### config.mk
export PLATFORM = asap7
export DESIGN_NAME = instruction_fetch
export DESIGN_NICKNAME = d
export VERILOG_FILES = /design/src/rtl/fetch_pkg.sv /design/src/rtl/fetch_fifo.sv /design/src/rtl/instruction_fetch.sv
export SDC_FILE = /design/constraint.sdc
export NUM_CORES = 1
export LEC_CHECK = 0
export ABC_CLOCK_PERIOD_IN_PS = 270
export BUFFER_PORTS_ARGS = -buffer_cell BUFx4_ASAP7_75t_R
export CAP_MARGIN = 20
export CORE_MARGIN = 2.5
export CORE_UTILIZATION = 30
export CORNER = BC
export CTS_CLUSTER_DIAMETER = 15
export DETAILED_ROUTE_END_ITERATION = 8
export GPL_ROUTABILITY_DRIVEN = 0
export GPL_TIMING_DRIVEN = 1
export PLACE_DENSITY = 0.51
export SLEW_MARGIN = 30
export SYNTH_ARGS = -nofsm -noshare
export SYNTH_HDL_FRONTEND = slang
export SYNTH_SLANG_ARGS = --single-unit
### constraint.sdc
# times in ps, capacitances in fF
create_clock -name clk -period 270 [get_ports clk]
set_clock_uncertainty 5 [all_clocks]
set_input_delay 54 -clock clk [delete_from_list [all_inputs] [get_ports clk]]
set_output_delay 54 -clock clk [all_outputs]
set_load 10 [all_outputs]
### src/rtl/fetch_pkg.sv
// Shared types and helpers for the instruction fetch stage: the buffer entry
// layout, the FSM state encoding and B-type immediate extraction.
package fetch_pkg;

   localparam int         FETCH_XLEN = 64;
   localparam logic [6:0] OPC_BRANCH = 7'b1100011;
   localparam int         INST_BYTES = 4;

   typedef struct packed {
      logic [FETCH_XLEN-1:0] pc;
      logic [31:0]           inst;
      logic                  fault;
      logic                  pred_taken;
   } fetch_entry_t;

   typedef enum logic {
      ST_RUN,
      ST_HALT
   } fetch_state_t;

   // B-type immediate imm[12|10:5|4:1|11], sign-extended to the PC width.
   function automatic logic [FETCH_XLEN-1:0] b_imm(input logic [31:0] inst);
      return {{(FETCH_XLEN-13){inst[31]}}, inst[31], inst[7], inst[30:25], inst[11:8], 1'b0};
   endfunction

endpackage

### src/rtl/fetch_fifo.sv
// Small circular buffer between fetch and decode. Flush has priority over
// enqueue and dequeue; DEPTH must be a power of two so pointers wrap naturally.
module fetch_fifo
   import fetch_pkg::*;
#(
   parameter int  DEPTH   = 2,
   parameter type entry_t = fetch_entry_t,
   localparam int PTR_W   = $clog2(DEPTH),
   localparam int CNT_W   = $clog2(DEPTH + 1)
) (
   input  logic             clk,
   input  logic             rst_n,
   input  logic             enq,
   input  entry_t           enq_data,
   input  logic             deq,
   input  logic             flush,
   output logic [CNT_W-1:0] count,
   output entry_t           head
);

   entry_t           mem [DEPTH];
   logic [PTR_W-1:0] rd_ptr;
   logic [PTR_W-1:0] wr_ptr;

   always_ff @(posedge clk or negedge rst_n) begin
      if (!rst_n) begin
         rd_ptr <= '0;
         wr_ptr <= '0;
         count  <= '0;
      end else if (flush) begin
         rd_ptr <= '0;
         wr_ptr <= '0;
         count  <= '0;
      end else begin
         if (enq) wr_ptr <= wr_ptr + PTR_W'(1);
         if (deq) rd_ptr <= rd_ptr + PTR_W'(1);
         count <= count + CNT_W'(enq) - CNT_W'(deq);
      end
   end

   // NOTE: storage is deliberately not reset; count alone decides validity,
   // so the payload flops stay plain registers without a reset tree.
   always_ff @(posedge clk) begin
      if (enq && !flush) mem[wr_ptr] <= enq_data;
   end

   assign head = mem[rd_ptr];

endmodule

### src/rtl/instruction_fetch.sv
// Fetch stage: PC register, fault check, fetch buffer and redirect handling.
// Optional macro STATIC_PREDICT_EN enables backward-taken branch prediction.
module instruction_fetch
   import fetch_pkg::*;
#(
   parameter int              XLEN       = 64,
   parameter logic [XLEN-1:0] RESET_PC   = '0,
   parameter int              BUF_DEPTH  = 2,
   parameter int              IMEM_BYTES = 512
) (
   input  logic            clk,
   input  logic            rst_n,
   output logic [XLEN-1:0] imem_addr,
   input  logic [31:0]     imem_inst,
   input  logic            redirect_valid,
   input  logic [XLEN-1:0] redirect_pc,
   output logic            out_valid,
   input  logic            out_ready,
   output logic [XLEN-1:0] out_pc,
   output logic [31:0]     out_inst,
   output logic            out_fault,
   output logic            out_pred_taken
);

   localparam int CNT_W = $clog2(BUF_DEPTH + 1);

   fetch_state_t     state_q;
   fetch_state_t     state_d;
   logic [XLEN-1:0]  pc_q;
   logic [XLEN-1:0]  pc_next;
   logic [CNT_W-1:0] count;
   fetch_entry_t     head;
   fetch_entry_t     new_entry;
   fetch_entry_t     shown;
   logic             fault;
   logic             pred;
   logic             enq;
   logic             deq;

   assign imem_addr = pc_q;
   assign fault     = (pc_q[1:0] != 2'b00) || (pc_q > XLEN'(IMEM_BYTES - INST_BYTES));

`ifdef STATIC_PREDICT_EN
   assign pred    = !fault && (imem_inst[6:0] == OPC_BRANCH) && imem_inst[31];
   assign pc_next = pred ? pc_q + b_imm(imem_inst) : pc_q + XLEN'(INST_BYTES);
`else
   assign pred    = 1'b0;
   assign pc_next = pc_q + XLEN'(INST_BYTES);
`endif

   assign out_valid = (count != '0);
   assign deq       = out_valid && out_ready;
   // A full buffer still accepts a new entry when its head leaves this cycle.
   assign enq       = (state_q == ST_RUN) && !redirect_valid
                      && ((count < CNT_W'(BUF_DEPTH)) || deq);

   assign new_entry = '{pc: pc_q, inst: fault ? 32'h0 : imem_inst, fault: fault, pred_taken: pred};

   fetch_fifo #(
      .DEPTH   (BUF_DEPTH),
      .entry_t (fetch_entry_t)
   ) u_fifo (
      .clk      (clk),
      .rst_n    (rst_n),
      .enq      (enq),
      .enq_data (new_entry),
      .deq      (deq),
      .flush    (redirect_valid),
      .count    (count),
      .head     (head)
   );

   always_ff @(posedge clk or negedge rst_n) begin
      if (!rst_n) begin
         pc_q    <= RESET_PC;
         state_q <= ST_RUN;
      end else begin
         state_q <= state_d;
         if (redirect_valid) pc_q <= redirect_pc;
         else if (enq)       pc_q <= pc_next;
      end
   end

   always_comb begin
      // NOTE: default first so every path assigns state_d and no latch forms.
      state_d = state_q;
      if (redirect_valid)     state_d = ST_RUN;
      else if (enq && fault)  state_d = ST_HALT;
   end

   assign shown          = out_valid ? head : '0;
   assign out_pc         = shown.pc;
   assign out_inst       = shown.inst;
   assign out_fault      = shown.fault;
   assign out_pred_taken = shown.pred_taken;

endmodule
# Yosys cells after proc, flatten, opt, wreduce, memory -nomap -nowiden
# Memories as Yosys holds them, arrays and structs flattened.
# Cells that the tools add are included.
# totals
register_bits	69
mem_count	1
elab_cells	40
mem_bits_rw	194
# mem_list
name	depth	width	rd	rd_clocked_by_memory_dff	wr	line	text
u_fifo.mem	2	97	1	0	1	fetch_fifo.sv:21	entry_t mem [DEPTH];
# classes
add_sub_neg	5
n_lt_le_gt_ge	2
bitwise_logic	1
n_reduce_logical	13
n_mux	13
# ops
cell	count
2-to-1 mux 64 bit	2
2-to-1 mux 98 bit	1
adder 64 x 3 -> 64 bit (second input constant)	1
> comparator 64 x 9 -> 1 bit (second input constant)	1
2-to-1 mux 32 bit	1
nonzero test 2 bit	5
2-to-1 mux 1 bit	8
logical AND 1 bit	5
adder 1 bit (second input constant)	2
adder 2 x 1 -> 2 bit	1
logical OR 1 bit	2
less-than comparator 2 bit (second input constant)	1
2-to-1 mux 2 bit	1
subtractor 2 x 1 -> 2 bit	1
logical NOT 1 bit	1
inverter 1 bit	1

# Logic depth before layout (Yosys ltp)
# Gate-level depths: netlist of run 1.
# logic_depth
depth_word	7
mapped_depth	8

# By module
# Synthesis of run 1 repeated with hierarchy kept, for this count alone.
# unflattened
cells_unflattened	1754
area_unflattened_um2	217.650
# modules_own_cells
module	instances	cells_per_inst	area_per_inst_um2	seq_area_each_um2
fetch_fifo	1	974	124.674	58.670
instruction_fetch	1	780	92.977	24.640

# Worst setup path after synthesis of run 1
# OpenSTA, ideal clock, no wires.
# synth_path
path_kind	flip-flop to flip-flop
from	register pc_q[2], in the netlist imem_addr[2]
to	register pc_q[56], in the netlist imem_addr[56]
path_stages_with_launch	7
slack_ps	31.6
n_path_buf	1
t_arrival_ps	228.4
path_cell_list	DFFASRHQNx1 OR5x1 OR4x1 BUFx3 OR3x2 OR5x1 AO31x2
# synth_via
elab_chain_cells	3
# synth_lines
element	line	text
start, declared	instruction_fetch.sv:29	logic [XLEN-1:0] pc_q;
start signal, assigned	instruction_fetch.sv:79	if (redirect_valid) pc_q <= redirect_pc;
start signal, assigned	instruction_fetch.sv:80	else if (enq) pc_q <= pc_next;
adder 64 x 3 -> 64 bit	instruction_fetch.sv:48	assign pc_next = pc_q + XLEN'(INST_BYTES);
2-to-1 mux 64 bit	instruction_fetch.sv:80	
2-to-1 mux 64 bit	instruction_fetch.sv:79	
# Every way passes these cells. The select of a mux whose other input is x is not followed.
# A chain may end at the register's enable or synchronous reset.

# Worst setup path in the final report of run 1
# layout_path
from	register u_fifo.rd_ptr
to	output out_pc[18]
# layout_via
elab_chain_cells	2
# layout_lines
element	line	text
start, declared	fetch_fifo.sv:22	logic [PTR_W-1:0] rd_ptr;
start signal, assigned	fetch_fifo.sv:36	if (deq) rd_ptr <= rd_ptr + PTR_W'(1);
memory (2 x 97 bit)	--	
2-to-1 mux 98 bit	instruction_fetch.sv:91	assign shown = out_valid ? head : '0;
end, declared	instruction_fetch.sv:19	output logic [XLEN-1:0] out_pc,
# Every way passes these cells.

==> results.cfg, run 1 <==
[synth]
synthesis.area_um2 = 214
synth_top_area_frac = 0.264
yosys_warnings = 1
synth_area_per_cell_um2 = 0.133
syn_inst = 1615
ys_ff_latch = 263
synthArstFlopShare = 0.262
synthTopCellsByArea = DFFHQNx1 (26%), DFFASRHQNx1 (12%), NAND2x1 (9.6%), AO31x2 (8.8%), OA21x2 (6.8%)
yosysTopAreaCell = DFFHQNx1
synth.distinct_cells = 35
ys.flop_type = DFFHQNx1
ys_seq_area_frac = 0.386

[setup_path]
rr_endpoint = imem_addr[56]$_DFFE_PN0P_
arrival_ps = 229
slowest_stage = DFFASRHQNx1
crit_type = reg -> out
cp_max_fo = 8
r2r_start = imem_addr[6]$_DFFE_PN0P_
path_cells = BUFx6f -> BUFx12f -> BUFx12f -> NAND2x2 -> OA211x2 -> BUFx6f
critPathCaptureType = output port
cpPeakStageDelay_ps = 48
critical-path-top-delay-family = buffers and inverters
worstPathRequired_ps = 211
start_kind = register
reg2reg_depth = 5
r2r_setup_slack_ps = 11
critPathBufInv = 4

[clocking]
cts_buffers = 17
clock-sinks = 263
htreeDepth = 1
cts_tree = done
clk_pin_slew_ps = 23
clk_latency_ps = 72
cts-root-buf = BUFx8
cts_buffer_depth = 3

[finish]
mostFrequentLayoutCell = DFFHQNx1
fin_area_um2 = 273
fin_util = 0.386
diodes = 0
drive_above_1_share = 0.515
areaGrowthSynthToFinish_pct = 27.3
layout_common_cells = DFFHQNx1 (194), INVx1 (172), NAND2x1 (166)
nNetsFinal = 2046

[sta]
setup_viol = 97
fin_ws_ps = -18.4
worst_pin_slew_ps = 225
rsz0062_at_grt = yes
period_needed_ps = 288
finalHoldViolations = 2
post-route-period-util = 1.07
slew_headroom = 0.296
finalMaxSlewViolations = 0
fmax_ghz = 3.47
hold_ws_ps = -1.49

[grt]
grt_pass1_vias = 14300
grt_max_degree = 70
overflow = 0
grt_usage = 0.0760
grt_first_pass_wirelength_um = 9490

[min_path]
hold_path_class = in -> async

[pwr]
totalPowerFinal_uw = 5070
powerDensity_mw_per_mm2 = 18600
p_int_uw = 3360
switchingPower_uw = 1720
p_sw_frac = 0.338
comb_power_share = 0.359
power_frac_seq = 0.393
ir_drop_uv = 7990
power_frac_clock = 0.248
p_leak_uw = 0.178

[route]
drt-initial-drc-count = 280
wl_um = 6710
wl_m2_um = 2750
vias = 16200
top_layer = M5
m4_wirelength_um = 732
post-route-drc-count = 0
route.m3.wl_um = 2990
postRouteAntennaNets = 0
viasPerCell = 7.37
wire_per_inst_um = 3.04
drtPass1Iterations = 4

[floorplan]
num_rows = 98
start_util = 0.303
die_w_um = 31.7
die_area_mm2 = 0.00101
design.core.area_um2 = 706
num_io_pins = 263
die_height_um = 31.7

[placed_design]
pre_cts_slack_ps = 11.3
io_buffer_count = 261
placed_cell_area_um2 = 246
hpwlAfterDp_um = 4760

[outcome]
violations = negative hold slack, negative setup slack
status = finished with violations

[run]
maxCapViolCount = 0
-- state kept, by name (all words and copies together) (netlist names) --
| name | flops |
|---|---|
| u_fifo.wr_ptr | 1 |
| u_fifo.mem | 194 |
| u_fifo.count | 2 |
| imem_addr | 64 |
| u_fifo.rd_ptr | 1 |
| state_q | 1 |
-- power groups by stage --
stage | logic [uW] | registers (uW) | clock network, uW
2_1_floorplan | 1260 | 1990 | 0
3_3_place_gp | 1610 | 2020 | 0
3_5_place_dp | 1610 | 2020 | 0
4_1_cts | 1780 | 1990 | 1280
5_1_grt | 1890 | 2010 | 1320
6_report | 1820 | 1990 | 1260
-- cells by family (layout without fill, tap and decap cells) --
kind of cell              Yosys count  after routing  share of synthesized area
AOI/OAI and AO/OA                 415            415                      0.258
DFF                               263            263                      0.386
other                               2             70                   0.000408
and+or+nand+nor                   535            535                      0.230
buffers and inverters             375            649                      0.106
xor gates and xnor gates           25             25                     0.0187
-- worst max path at each step --
stage,from,end,cells after the start
after floorplan,imem_addr[2]$_DFFE_PN0P_,imem_addr[56]$_DFFE_PN0P_,6
after global placement,imem_addr[6]$_DFFE_PN0P_,imem_addr[56]$_DFFE_PN0P_,5
after detailed placement,imem_addr[6]$_DFFE_PN0P_,imem_addr[56]$_DFFE_PN0P_,5
after CTS,u_fifo.rd_ptr$_DFFE_PN0P_,out_inst[12],6
after global routing,u_fifo.rd_ptr$_DFFE_PN0P_,out_inst[11],6
final,u_fifo.rd_ptr$_DFFE_PN0P_,out_pc[18],6
-- routing by layer --
metal  up-vias  GRT usage
M1        5979          -
M2        9205      0.178
M3         888      0.144
M4         157     0.0349
M5           0     0.0148
M6           0          0
M7           -          0
-- synthesized netlist by cell type (2+ instances only) --
cell         number
AND2x2           74
AND3x1            8
AND4x1           13
AND5x1            4
AO21x1           43
AO22x1            9
AO31x2           81
AO32x1            5
AOI211x1          2
AOI21x1           4
BUFx2           190
BUFx3             5
BUFx4f            4
BUFx6f            3
DFFASRHQNx1      69
DFFHQNx1        194
INVx1           173
NAND2x1         234
NOR2x1           41
NOR3x1           10
OA211x2         103
OA21x2          143
OA31x2            3
OAI21x1          18
OAI22x1           2
OR2x2            26
OR3x1            44
OR4x1            60
OR5x1            20
XNOR2x2          25
-- layout make-up --
cell class / count / area (um^2)
Clock inverter: 7 / 0.671
Tie cell: 70 / 3.06
Clock buffer: 23 / 6.30
Inverter: 173 / 7.58
Fill cell: 3403 / 433
Timing Repair Buffer: 446 / 52.5
Sequential cell: 263 / 82.7
Tap cell: 246 / 7.17
Multi-Input combinational cell: 975 / 113
-- through the flow --
stage | cells | setup TNS [ps]
floorplan | 1683 | 0
CTS | 2194 | -1600
global placement | 2079 | 0
detailed placement | 2079 | 0
global route | 2203 | -2439
finish | 2203 | -1459
-- worst reg2reg max path, stage delays in order, from the launching register on --
cell and delay (ps):
DFFASRHQNx1 48, OR5x1 52, OR4x2 53, OR3x2 42
OR5x1 38, AO31x2 15
-- timing repair --
action                                  in CTS  in global routing
hold buffers                                59                  0
resized for setup                          275                 57
gates cloned                                17                  6
setup buffers                                9                  5
endpoints found under the setup margin      98                 99
pin swaps                                   94                 72
endpoints found under the hold margin       91                  0
Note: power is estimated with default switching activity, not from simulation.
==> run 2, diff against run 1 <==
--- a/config.mk
+++ b/config.mk
@@ -5,7 +5,7 @@
 export SDC_FILE = /design/constraint.sdc
 export NUM_CORES = 1
 export LEC_CHECK = 0
-export ABC_CLOCK_PERIOD_IN_PS = 270
+export ABC_CLOCK_PERIOD_IN_PS = 255
 export BUFFER_PORTS_ARGS = -buffer_cell BUFx4_ASAP7_75t_R
 export CAP_MARGIN = 20
 export CORE_MARGIN = 2.5
@@ -15,7 +15,7 @@
 export DETAILED_ROUTE_END_ITERATION = 8
 export GPL_ROUTABILITY_DRIVEN = 0
 export GPL_TIMING_DRIVEN = 1
-export PLACE_DENSITY = 0.51
+export PLACE_DENSITY = 0.53
 export SLEW_MARGIN = 30
 export SYNTH_ARGS = -nofsm -noshare
 export SYNTH_HDL_FRONTEND = slang
==> constraint.sdc (replaced) <==
# times in ps, capacitances in fF
create_clock -name clk -period 255 [get_ports clk]
set_clock_uncertainty 5 [all_clocks]
set_input_delay 51 -clock clk [delete_from_list [all_inputs] [get_ports clk]]
set_output_delay 51 -clock clk [all_outputs]
set_load 10 [all_outputs]
==> run 2 against run 1 <==
- wire length about the same
- utilization increased by 0.40 points
- the flow finishes with violations (negative setup slack)
- non-clock buffer count increased by 37
- critical path type unchanged
- sequential share of layout area decreased by 0.31 points
- final cell count increased by 1.8%
- die area unchanged
- first-iteration DRC count decreased by 23%
- flip-flop and latch count unchanged
- final area increased by 1.0%
==> results.cfg, run 2 (synthesized netlist as in run 1, its figures left out) <==
[outcome]
status = finished with violations
violations = negative setup slack

[finish]
areaGrowthSynthToFinish_pct = 28.7
multi_input_area_um2 = 112
fillers = 3356
diodes = 0
nNetsFinal = 2084
layout_common_cells = DFFHQNx1 (194), NAND2x1 (174), INVx1 (173)
regMostFlops = u_fifo.mem
register_area_um2 = 82.7
drive_above_1_share = 0.521
largest_reg_flops = 194
mostFrequentLayoutCell = DFFHQNx1

[floorplan]
die_height_um = 31.7
die_w_um = 31.7
design.core.area_um2 = 706
start_util = 0.303
num_io_pins = 263
num_rows = 98
die_area_mm2 = 0.00101

[route]
viasPerCell = 7.24
wire_per_inst_um = 2.99
postRouteAntennaNets = 0
drtPass1Iterations = 4
drt-initial-drc-count = 215
wl_um = 6710
post-route-drc-count = 0
vias = 16200

[setup_path]
cp_max_fo = 7
start_kind = register
worstPathRequired_ps = 199
r2r_setup_slack_ps = 2
crit_type = reg -> out
reg2reg_depth = 5
r2r_start = imem_addr[24]$_DFFE_PN0P_
rr_endpoint = imem_addr[56]$_DFFE_PN0P_
arrival_ps = 233
critPathCaptureType = output port

[pwr]
powerDensity_mw_per_mm2 = 19500
ir_drop_uv = 9240
totalPowerFinal_uw = 5370
p_leak_uw = 0.180

[min_path]
hold_depth = 3
hold_start = redirect_pc[57]
hold_path_class = in -> reg
whs_endpoint = imem_addr[57]$_DFFE_PN0P_

[clocking]
clk_pin_slew_ps = 15
cts_buffers = 18
clk_latency_ps = 71
clock-sinks = 263
cts-root-buf = BUFx8
cts_buffer_depth = 3
htreeDepth = 1
cts_tree = done

[grt]
grt_first_pass_wirelength_um = 9620
overflow = 0
grt_max_degree = 70
grt_pass1_vias = 14900
grt_usage = 0.0769

[sta]
finalMaxSlewViolations = 0
rsz0062_at_grt = yes
post-route-period-util = 1.13
period_needed_ps = 289
setup_viol = 97
fmax_ghz = 3.47
worst_pin_slew_ps = 216
fin_ws_ps = -33.5
slew_headroom = 0.326
finalHoldViolations = 0

[placed_design]
hpwlAfterDp_um = 4830
pre_cts_slack_ps = 5.28
io_buffer_count = 261

[run]
maxCapViolCount = 0
run 2: worst max path at each step:
stage	from	to	slack, ps	cells after the start
2_1_floorplan	imem_addr[2]$_DFFE_PN0P_	imem_addr[56]$_DFFE_PN0P_	17	6
3_3_place_gp	imem_addr[24]$_DFFE_PN0P_	imem_addr[56]$_DFFE_PN0P_	8	5
3_5_place_dp	imem_addr[24]$_DFFE_PN0P_	imem_addr[56]$_DFFE_PN0P_	5	5
4_1_cts	u_fifo.rd_ptr$_DFFE_PN0P_	out_pc[8]	-34	6
5_1_grt	u_fifo.rd_ptr$_DFFE_PN0P_	out_pc[4]	-45	6
6_report	u_fifo.rd_ptr$_DFFE_PN0P_	out_pc[36]	-34	6
run 2: timing repair:
action                                 in CTS  in global routing
cloned                                     19                  2
pin swaps                                 115                 38
resized for setup                         312                 30
setup buffers                              14                  4
endpoints found under the hold margin      96                  2
setup endpoints to repair                 100                120
hold buffers                               64                  2
run 2: worst max-delay path: stages, from the launching register on:
cell	delay, ps
DFFASRHQNx1	43
BUFx6f	21
BUFx12f	16
BUFx12f	20
NAND2x2	6
OA211x2	26
BUFx6f	17
run 2: per-stage QoR:
step,util,hold WS (ps),instances,TNS (ps),cell area (um^2)
after floorplan,-,29.1,1683,0,217
after global placement,0.352,40.2,2108,0,248
after detailed placement,0.352,40.1,2108,0,248
after CTS,0.388,0.242,2237,-2844,274
after global routing,0.390,0.0210,2242,-3808,276
final,0.390,4.00,2242,-2677,276
run 2: power breakdown:
group          leakage [uW]  internal [uW]  switching [uW]
registers            0.0376           1920             188
clock network       0.00658            676             636
logic                 0.136            933            1010
total                 0.180           3530            1840
run 2: metal layers:
metal,vias up,track usage,wire [um]
M7,-,0,0
M3,877,0.144,2950
M1,6056,-,-
M2,9128,0.179,2740
M4,168,0.0365,765
M5,4,0.0177,255
M6,2,0,0
run 2: layout make-up:
type                       count  area share
clock buffer                  22      0.0216
clock inverter                10     0.00397
inverter                     173      0.0275
multi-input combinational    975       0.408
sequential                   263       0.300
tap                          246      0.0260
tie                           70      0.0111
timing repair buffer         483       0.201
